==> config.mk <==
export PLATFORM = asap7
export DESIGN_NAME = serial_word_comparator
export DESIGN_NICKNAME = d
export VERILOG_FILES = /design/src/rtl/cmp_pkg.sv /design/src/rtl/serial_word_comparator.sv
export SDC_FILE = /design/constraint.sdc
export NUM_CORES = 1
export LEC_CHECK = 0
export ABC_AREA = 1
export BUFFER_PORTS_ARGS = -buffer_cell BUFx4_ASAP7_75t_R
export CORE_MARGIN = 1
export CORE_UTILIZATION = 54
export CORNER = TC
export CTS_CLUSTER_SIZE = 16
export DETAILED_ROUTE_END_ITERATION = 8
export PLACE_DENSITY_LB_ADDON = 0.12
export SKIP_CTS_REPAIR_TIMING = 1
export SLEW_MARGIN = 20
export SYNTH_ARGS = -nofsm -noshare
export SYNTH_HDL_FRONTEND = slang
export SYNTH_SLANG_ARGS = --single-unit
==> constraint.sdc <==
# times in ps, capacitances in fF
create_clock -name i_clk -period 260 [get_ports i_clk]
set_input_delay 13 -clock i_clk [delete_from_list [all_inputs] [get_ports i_clk]]
set_output_delay 13 -clock i_clk [all_outputs]
set_load 1 [all_outputs]
==> src/rtl/cmp_pkg.sv <==
// Shared types for the serial word comparator.
// State encoding, result codes and digit width.
package cmp_pkg;

    localparam int DIGIT_W = 2;

    typedef enum logic [1:0] {
        IDLE = 2'd0,
        SCAN = 2'd1,
        DONE = 2'd2
    } state_t;

    localparam logic [1:0] RES_EQ = 2'd0;
    localparam logic [1:0] RES_GT = 2'd1;
    localparam logic [1:0] RES_LT = 2'd2;

endpackage

==> src/rtl/serial_word_comparator.sv <==
// Resolves word magnitude from MSB-first 2-bit digit compare flags.
// First decisive digit wins; result held until the next start.
module serial_word_comparator
    import cmp_pkg::*;
#(
    parameter int N_DIGITS = 4,
    localparam int CNT_W = (N_DIGITS > 1) ? $clog2(N_DIGITS) : 1
) (
    input  logic i_clk,
    input  logic i_rst_n,
    input  logic i_start,
    input  logic i_valid,
    input  logic i_GT,
    input  logic i_LT,
    input  logic i_EQ,
    output logic o_ready,
    output logic o_done,
    output logic o_GT,
    output logic o_LT,
    output logic o_EQ,
    output logic o_err
);

    localparam logic [CNT_W-1:0] LAST = CNT_W'(N_DIGITS - 1);

    state_t           state;
    logic [CNT_W-1:0] cnt;
    logic [1:0]       res;
    logic             one_hot;
    logic             last;
    logic [1:0]       nxt_res;

    // Classify the incoming digit and fold it into the running decision.
    always_comb begin
        one_hot = 1'b0;
        nxt_res = res;
        last    = (cnt == LAST);
        unique case ({i_GT, i_LT, i_EQ})
            3'b100, 3'b010, 3'b001: one_hot = 1'b1;
            default:                one_hot = 1'b0;
        endcase
        if (res == RES_EQ && one_hot) begin
            if (i_GT)
                nxt_res = RES_GT;
            else if (i_LT)
                nxt_res = RES_LT;
        end
    end

    // Control FSM with counter, decision register and registered outputs.
    always_ff @(posedge i_clk or negedge i_rst_n) begin
        if (!i_rst_n) begin
            state   <= IDLE;
            cnt     <= '0;
            res     <= RES_EQ;
            o_ready <= 1'b0;
            o_done  <= 1'b0;
            o_GT    <= 1'b0;
            o_LT    <= 1'b0;
            o_EQ    <= 1'b0;
            o_err   <= 1'b0;
        end else begin
            o_done <= 1'b0;
            unique case (state)
                IDLE, DONE: begin
                    if (i_start) begin
                        state   <= SCAN;
                        cnt     <= '0;
                        res     <= RES_EQ;
                        o_ready <= 1'b1;
                        o_GT    <= 1'b0;
                        o_LT    <= 1'b0;
                        o_EQ    <= 1'b0;
                        o_err   <= 1'b0;
                    end
                end
                SCAN: begin
                    if (i_valid) begin
                        res <= nxt_res;
                        if (!one_hot)
                            o_err <= 1'b1;
                        if (last) begin
                            state   <= DONE;
                            o_ready <= 1'b0;
                            o_done  <= 1'b1;
                            o_GT    <= (nxt_res == RES_GT);
                            o_LT    <= (nxt_res == RES_LT);
                            o_EQ    <= (nxt_res == RES_EQ);
                        end else begin
                            cnt <= cnt + 1'b1;
                        end
                    end
                end
                default: begin
                    state   <= IDLE;
                    o_ready <= 1'b0;
                end
            endcase
        end
    end

endmodule
==> results of run 1 <==
per-stage QoR:
step | worst slack (ps) | cells | hold WS (ps)
after CTS | 47.4 | 122 | -30.0
after floorplan | 56.1 | 76 | -8.16
after global placement | 52.2 | 118 | 17.3
after global routing | 42.2 | 124 | 4.74
after detailed placement | 50.0 | 118 | 17.2
final | 47.4 | 124 | 6.42
path summary, 6_finish.rpt:
check | startpoint | to | slack, ps | depth (start not counted)
max | o_ready | cnt[1] | 47 | 5
max reg2reg | o_ready | cnt[1] | 47 | 5
min reg2reg | o_err | o_err | 58 | 1
max in group asynchronous | i_rst_n | state[1] | 234 | 3
min | i_start | state[1] | 6 | 3
min in group asynchronous | i_rst_n | res[0] | 8 | 3
report_power, final:
group | switching [mW] | leakage (nW) | internal, mW
combinational | 0.0710 | 6.38 | 0.0617
sequential | 0.0199 | 1.78 | 0.0710
clock | 0.0166 | 0.273 | 0.0156
total | 0.107 | 8.43 | 0.148
worst max-delay path: stages (launching register included):
cell	delay, ps
DFFASRHQNx1	89
INVx5	15
AND3x4	33
NOR2x2	22
NOR2x2	15
OA21x2	23
final cells by class:
cell class,instances,share of cell area
flip-flops and latches,11,0.335
clock buffers,4,0.0234
inverters,18,0.0737
well taps,30,0.0702
repair buffers,14,0.110
tie cells,11,0.0386
multi-input cells,36,0.350
synth_stat cells (all sizes together):
| cell | instances | area (sq um) |
|---|---|---|
| INV | 18 | 0.919 |
| DFFASRHQN | 11 | 4.17 |
| OAI21 | 8 | 0.933 |
| NOR2 | 7 | 0.846 |
| OA21 | 4 | 0.408 |
| NAND2 | 3 | 0.321 |
| AND2 | 2 | 0.175 |
| AND3 | 2 | 0.292 |
| AND4 | 2 | 0.204 |
| AO221 | 1 | 0.160 |
| AO32 | 1 | 0.117 |
| AOI21 | 1 | 0.117 |
| AOI22 | 1 | 0.146 |
| NAND3 | 1 | 0.292 |
| OR3 | 1 | 0.0875 |
| OR4 | 1 | 0.102 |
| TIEHI | 1 | 0.0437 |
| XNOR2 | 1 | 0.160 |
registers in the layout, summed over array words and instances, names as in the netlist:
register  count
cnt           2
res           2
o_EQ          1
o_GT          1
o_LT          1
o_done        1
o_err         1
o_ready       1
state         1
routing by layer:
metal | share of wire | routed length, microns | GRT usage
M7 | 0 | 0 | 0
M6 | 0 | 0 | 0
M5 | 0.052 | 8 | 0.0336
M4 | 0.10 | 16 | 0.0328
M3 | 0.51 | 79 | 0.116
M2 | 0.33 | 51 | 0.112
cell families (layout without fill, tap and decap cells):
family / count (synthesis) / in the layout / share of synthesized area
AND/OR/NAND/NOR: 19 / 19 / 0.244
buffers and inverters: 18 / 36 / 0.0968
flip-flops: 11 / 11 / 0.439
AO/OA/AOI/OAI: 16 / 16 / 0.198
other: 1 / 11 / 0.00461
XOR/XNOR: 1 / 1 / 0.0169
==> key figures, run 1 <==
Synth
  • Sequential area share after synthesis: 0.439
  • Netlist cell types: 24
  • Seq cells post-synth: 11
  • Avg Cell Area, Syn: 0.144 sq um
  • Cells after Synth: 66
  • Cell area after synthesis: 9.49 sq um
  • Synth warn: 1

Clocking
  • Worst-Skew Late Latency: 40 ps
  • CTS max path bufs: 2
  • Clock slew at reported path FFs: 20 ps
  • Htree depth: 1
  • CTS tree: built
  • Total CTS buffers: 3
  • Clock Sinks: 11
  • CTS root buf: BUFx2

Power and ir drop
  • Total power: 256 uW
  • VDD IR max: 0.00623 V
  • Power Dens Cells: 20500 nW/um^2
  • Leakage: 8.43 nW

Critical path
  • CP Max Fanout: 5
  • CP Launch Type: flip-flop
  • Worst Setup Path Type: flip-flop to flip-flop
  • Setup crit end kind: flip-flop
  • Worst EP arrival: 238 ps
  • WP data required: 286 ps

STA
  • Worst Clk Skew: 2.28 ps
  • Worst-margin pin slew: 72.0 ps
  • Rel. slew slack: 0.775
  • Slew Limit Fails: 0
  • Final-report setup violation count: 0
  • RSZ-0062 raised after global routing: false
  • Fin crit period: 213 ps
  • Total negative slack: 0 ps
  • Tcrit/Tclk final: 0.818
  • Hold Vio Cnt, Final: 0
  • Highest clock rate: 4.70 GHz

Finish
  • Final net count: 102
  • Layout Utilization: 0.740
  • Antenna cells: 0
  • Fillers: 95
  • Area occupied by multi-input gates: 4.36 sq um
  • Register area: 4.17 sq um
  • Synthesis-to-finish area growth: 31.3%
  • Commonest non-fill, non-tap cell in the layout: INVx1
  • Share of post-route cells with drive strength above 1: 0.394
  • Design area: 12.5 sq um
  • Commonest cells after routing, fill and taps aside: INVx1, BUFx4, DFFASRHQNx1, TIEHIx1, OAI21x1

Floorplan
  • I/O pin total: 13
  • Die area: 38.3 sq um
  • Row count: 15
  • Chip Width: 6.19 microns
  • Initial core utilization: 0.564
  • Area of the core: 16.8 sq um
  • Die Ht: 6.19 microns

Placement
  • Hpwl dp: 128 microns
  • Routability Congestion: 0.486
  • Cell Area, Placed: 12.0 sq um
  • Port bufs: 12

Routing
  • Initial DRC Count: 9
  • Routed WL per cell: 1.25 microns
  • Remaining DRCs: 0
  • Total Wirelength: 155 microns
  • Vias/cell: 5.08
  • Antenna Violating Nets Remaining: 0
  • Vias: 630
  • DRT Pass-1 Iters: 2

Global route
  • Vias in the first global route: 630
  • First-pass GRT wire length: 261 microns
  • Overflow after GRT: 0
  • Largest net degree at the start of global routing: 12
  • GRT Util Overall: 0.0595

Outcome
  • Status: complete, no violations

Flow run
  • Max-cap violations: 0

Worst hold path
  • Worst Hold Class: input port to flip-flop
(Power assumes the default switching activity.)
==> run 2: changes to the inputs <==
--- a/config.mk
+++ b/config.mk
@@ -5,13 +5,13 @@
 export SDC_FILE = /design/constraint.sdc
 export NUM_CORES = 1
 export LEC_CHECK = 0
-export ABC_AREA = 1
+export ABC_AREA = 0
 export BUFFER_PORTS_ARGS = -buffer_cell BUFx4_ASAP7_75t_R
-export CORE_MARGIN = 1
-export CORE_UTILIZATION = 54
+export CORE_AREA = 1 1 5.1 5.3
 export CORNER = TC
 export CTS_CLUSTER_SIZE = 16
 export DETAILED_ROUTE_END_ITERATION = 8
+export DIE_AREA = 0 0 6.1 6.3
 export PLACE_DENSITY_LB_ADDON = 0.12
 export SKIP_CTS_REPAIR_TIMING = 1
 export SLEW_MARGIN = 20
==> constraint.sdc (replaced) <==
# times in ps, capacitances in fF
create_clock -name i_clk -period 225 [get_ports i_clk]
set_input_delay 11.25 -clock i_clk [delete_from_list [all_inputs] [get_ports i_clk]]
set_output_delay 11.25 -clock i_clk [all_outputs]
set_load 1 [all_outputs]
==> key figures, run 2 <==
Critical path
  • CP Max Fanout: 6
  • Worst Reg2Reg Path Length in Cells: 4
  • Worst EP arrival: 235 ps
  • Worst Setup Path Type: flip-flop to flip-flop
  • Setup crit end kind: flip-flop
  • WP data required: 259 ps
  • R2R Setup Slk: 23 ps
  • CP Launch Type: flip-flop
  • R2R Path End: o_LT
  • Reg-to-Reg Start: cnt[0]

Global route
  • GR Util M4: 0.0264
  • Overflow after GRT: 0
  • Vias in the first global route: 555
  • M3 usage: 0.0773
  • Global route hottest layer: M2
  • First-pass GRT wire length: 218 microns
  • Largest net degree at the start of global routing: 12
  • GRT Util Overall: 0.0463
  • GRT M2 Usage: 0.0992

Synth
  • Async SR Flop Fraction: 1.00
  • Dominant cells by area after synthesis: DFFASRHQNx1, INVx1, AO32x1
  • Most instantiated cells after synthesis: INVx1, DFFASRHQNx1
  • Complex-gate fraction of the synthesized area: 0.184
  • Simple-gate area share of the yosys netlist: 0.193
  • Largest family of logic cells by synthesized area: simple AND/OR/NAND/NOR gates
  • Sequential area share after synthesis: 0.521
  • Main synth FF type: DFFASRHQNx1
  • Cells after Synth: 53
  • Xor and xnor area share after synthesis: 0.0200
  • Yosys top cell by area: DFFASRHQNx1
  • Seq cells post-synth: 11
  • Netlist cell types: 18
  • Cell area after synthesis: 8.00 sq um
  • Count leader, synth: INVx1
  • Area share of the largest cell type after synthesis: 0.521
  • Avg Cell Area, Syn: 0.151 sq um
  • Post-synthesis adder-cell area fraction: 0
  • Synth warn: 1

STA
  • Worst Clk Skew: 3.61 ps
  • Hold Vio Cnt, Final: 0
  • Fin crit period: 202 ps
  • Rel. slew slack: 0.831
  • Total negative slack: 0 ps
  • Worst-margin pin slew: 54.1 ps
  • RSZ-0062 raised after global routing: false
  • Slew Limit Fails: 0
  • Highest clock rate: 4.96 GHz
  • Tcrit/Tclk final: 0.897
  • Final-report setup violation count: 0
  • WHS: 3.52 ps

Clocking
  • Worst-Skew Late Latency: 40 ps
  • Total CTS buffers: 3
  • Clock slew at reported path FFs: 22 ps
  • Clock Sinks: 11
  • Htree depth: 1
  • CTS root buf: BUFx2
  • CTS max path bufs: 2
  • CTS tree: built

Routing
  • Antenna Violating Nets Remaining: 0
  • Total Wirelength: 127 microns
  • Initial DRC Count: 1
  • Remaining DRCs: 0
  • M4 wire length: 15 microns
  • DRT Pass-1 Iters: 2
  • Vias: 579
  • Wl on M2: 45 microns
  • Routed WL per cell: 1.13 microns
  • Vias/cell: 5.17
  • M3 wire length: 56 microns

Worst hold path
  • Worst Hold Class: input port to async pin

Finish
  • Biggest regs: cnt: 2 flops, res: 2 flops
  • Design area: 11.1 sq um
  • Synthesis-to-finish area growth: 38.1%
  • Final net count: 90
  • Share of post-route cells with drive strength above 1: 0.354
  • Commonest cells after routing, fill and taps aside: INVx1, BUFx4, DFFASRHQNx1, TIEHIx1, BUFx2
  • Antenna cells: 0

Placement
  • Routability Congestion: 0.482
  • Hpwl dp: 102 microns
  • Port bufs: 12
  • Cell Area, Placed: 10.5 sq um

Floorplan
  • I/O pin total: 13
  • Chip Width: 6.10 microns
  • Initial core utilization: 0.488
  • Die area: 38.4 sq um
  • Row count: 15
  • Die Ht: 6.30 microns
  • Area of the core: 16.4 sq um

Outcome
  • Status: complete, no violations

Flow run
  • Max-cap violations: 0

Power and ir drop
  • Power Dens Cells: 21600 nW/um^2
  • Leakage: 6.97 nW
  • Total power: 239 uW
  • VDD IR max: 0.00590 V
==> run 2: cell count changes in the layout (fill, tap and decap cells not counted), moves of 2 or more <==
cell	delta
OAI21x1	-8
NOR2x2	-4
AO21x1	+2
AO32x1	+2
AOI211x1	+2
INVx1	-2
INVx2	-2
OAI22x1	+2
==> run 2: cell type report <==
class                           instances  area, sq um
Sequential cell                        11         4.17
Fill cell                              97         5.35
Multi-Input combinational cell         28         3.18
Inverter                               13        0.612
Tap cell                               30        0.875
Tie cell                               11        0.481
Timing Repair Buffer                   15         1.44
Clock buffer                            4        0.292
==> run 2: how the worst max path moves through the flow <==
stage	cells past startpoint	start	to	slack, ps
after detailed placement	4	o_ready	o_LT	28
after global routing	4	o_ready	o_LT	17
after global placement	4	o_ready	o_EQ	30
after CTS	4	cnt[0]	o_LT	24
after floorplan	4	o_ready	o_EQ	35
final	4	cnt[0]	o_LT	23
==> run 2: power breakdown <==
group	switching [mW]	internal (mW)
clock network	0.0192	0.0180
registers	0.0205	0.0810
logic	0.0456	0.0543
total	0.0854	0.153
==> run 2: logic make-up (layout without fill, tap and decap cells) <==
kind of cell | after synthesis | count (layout)
AND/OR/NAND/NOR | 15 | 15
XOR/XNOR | 1 | 1
other | 1 | 11
AO/OA/AOI/OAI | 12 | 12
buffers and inverters | 13 | 32
flip-flops | 11 | 11
==> run 2: critical path, cell delays in order, from the launching register on <==
cell and delay (ps):
DFFASRHQNx1 73, INVx1 21, AND5x2 49, NOR2x1 18, AO32x1 33
==> run 2: per-layer routing <==
layer | part of all wire | up-vias
M1 | - | 222
M2 | 0.35 | 311
M3 | 0.44 | 35
M4 | 0.12 | 11
M5 | 0.071 | 0
M6 | 0 | 0
M7 | 0 | -
==> run 2: through the flow <==
| step | instances | worst slack [ps] | utilization |
|---|---|---|---|
| CTS | 109 | 23.8 | 0.660 |
| finish | 112 | 23.2 | 0.674 |
| detailed placement | 105 | 28.3 | 0.643 |
| floorplan | 63 | 34.9 | - |
| global route | 112 | 17.5 | 0.674 |
| global placement | 105 | 29.8 | 0.643 |
==> run 3: changes to the inputs <==
--- a/config.mk
+++ b/config.mk
@@ -5,13 +5,13 @@
 export SDC_FILE = /design/constraint.sdc
 export NUM_CORES = 1
 export LEC_CHECK = 0
-export ABC_AREA = 0
+export ABC_AREA = 1
 export BUFFER_PORTS_ARGS = -buffer_cell BUFx4_ASAP7_75t_R
-export CORE_AREA = 1 1 5.1 5.3
+export CORE_MARGIN = 1
+export CORE_UTILIZATION = 54
 export CORNER = TC
 export CTS_CLUSTER_SIZE = 16
 export DETAILED_ROUTE_END_ITERATION = 8
-export DIE_AREA = 0 0 6.1 6.3
 export PLACE_DENSITY_LB_ADDON = 0.12
 export SKIP_CTS_REPAIR_TIMING = 1
 export SLEW_MARGIN = 20
==> key figures, run 3 (synthesized netlist as in run 1, its figures left out) <==
Floorplan
  • I/O pin total: 13
  • Area of the core: 16.8 sq um
  • Initial core utilization: 0.564
  • Chip Width: 6.19 microns
  • Row count: 15
  • Die area: 38.3 sq um
  • Die Ht: 6.19 microns

Global route
  • Largest net degree at the start of global routing: 12
  • First-pass GRT wire length: 273 microns
  • Vias in the first global route: 673
  • Overflow after GRT: 0
  • GRT Util Overall: 0.0609

Clocking
  • Total CTS buffers: 3
  • CTS tree: built
  • CTS root buf: BUFx2
  • Clock Sinks: 11
  • Worst-Skew Late Latency: 41 ps
  • Clock slew at reported path FFs: 21 ps
  • Htree depth: 1
  • CTS max path bufs: 2

STA
  • Slew Limit Fails: 0
  • RSZ-0062 raised after global routing: false
  • Rel. slew slack: 0.769
  • WHS: 4.04 ps
  • Worst Clk Skew: 2.95 ps
  • Final-report setup violation count: 0
  • Fin crit period: 216 ps
  • Worst-margin pin slew: 73.8 ps
  • Tcrit/Tclk final: 0.962
  • Total negative slack: 0 ps
  • Hold Vio Cnt, Final: 0
  • Highest clock rate: 4.62 GHz

Finish
  • Antenna cells: 0
  • Share of post-route cells with drive strength above 1: 0.400
  • Commonest non-fill, non-tap cell in the layout: INVx1
  • Final net count: 103
  • Biggest regs: cnt: 2 flops, res: 2 flops
  • Fillers: 95
  • Commonest cells after routing, fill and taps aside: INVx1, BUFx4, DFFASRHQNx1, TIEHIx1, OAI21x1
  • Synthesis-to-finish area growth: 32.3%

Placement
  • Routability Congestion: 0.480
  • Hpwl dp: 127 microns
  • Port bufs: 12

Critical path
  • Worst Reg2Reg Path Length in Cells: 5
  • Setup crit end kind: flip-flop
  • WP data required: 248 ps
  • Worst EP arrival: 240 ps
  • CP Max Fanout: 5
  • Worst Setup Path Type: flip-flop to flip-flop
  • CP Launch Type: flip-flop

Routing
  • Initial DRC Count: 5
  • Vias: 624
  • Routed WL per cell: 1.20 microns
  • Remaining DRCs: 0
  • M4 wire length: 16 microns
  • M3 wire length: 81 microns
  • Wl on M2: 46 microns
  • Antenna Violating Nets Remaining: 0
  • DRT Pass-1 Iters: 3
  • Vias/cell: 4.99
  • Total Wirelength: 150 microns

Power and ir drop
  • Power Dens Cells: 23900 nW/um^2
  • Sw power: 125 uW
  • Sw Ratio: 0.417
  • Total power: 300 uW
  • Cell-internal power: 175 uW
  • Sequential power share: 0.339
  • Combinational share of power: 0.536
  • VDD IR max: 0.00747 V
  • Clk pwr share: 0.124
  • Leakage: 8.54 nW

Worst hold path
  • Worst Hold Class: input port to async pin

Outcome
  • Status: complete, no violations

Flow run
  • Max-cap violations: 0
[run 3: power by group through the flow]
stage / combinational, mW / sequential (mW) / clock, mW
global route: 0.170 / 0.103 / 0.0402
CTS: 0.161 / 0.102 / 0.0377
global placement: 0.159 / 0.103 / 0
detailed placement: 0.161 / 0.103 / 0
finish: 0.161 / 0.102 / 0.0373
floorplan: 0.118 / 0.105 / 0
[run 3: cell type report]
class	instances	area [sq um]	area share
inverter	18	0.919	0.0732
sequential	11	4.17	0.332
clock buffer	4	0.292	0.0232
timing repair buffer	15	1.46	0.116
tap	30	0.875	0.0697
tie	11	0.481	0.0383
multi-input combinational	36	4.36	0.347
[run 3: stage by stage]
step | utilization | instances | instance area (sq um) | setup slack (ps)
2_1_floorplan | - | 76 | 9.93 | 21.1
3_3_place_gp | 0.719 | 119 | 12.1 | 17.8
3_5_place_dp | 0.719 | 119 | 12.1 | 14.4
4_1_cts | 0.737 | 123 | 12.4 | 8.08
5_1_grt | 0.745 | 125 | 12.6 | 3.23
6_report | 0.745 | 125 | 12.6 | 8.63
[run 3: routing by layer]
metal	track usage	part of all wire
M6	0	0
M2	0.111	0.31
M5	0.0324	0.033
M3	0.125	0.54
M4	0.0316	0.11
M7	0	0
[run 3: worst max-delay path, cell delays in order, from the launching register on]
cell	delay, ps
DFFASRHQNx1	90
INVx5	14
AND3x4	33
NOR2x2	22
NOR2x2	15
OA21x2	23
[run 3: final timing paths]
kind                               from        to  slack (ps)
worst min-delay path            i_rst_n    res[0]           4
worst min register to register    o_err     o_err          58
worst max register to register  o_ready    cnt[1]           9
max in group asynchronous       i_rst_n      o_EQ         203
min in group i_clk              i_start  state[1]           5
worst max-delay path            o_ready    cnt[1]           9
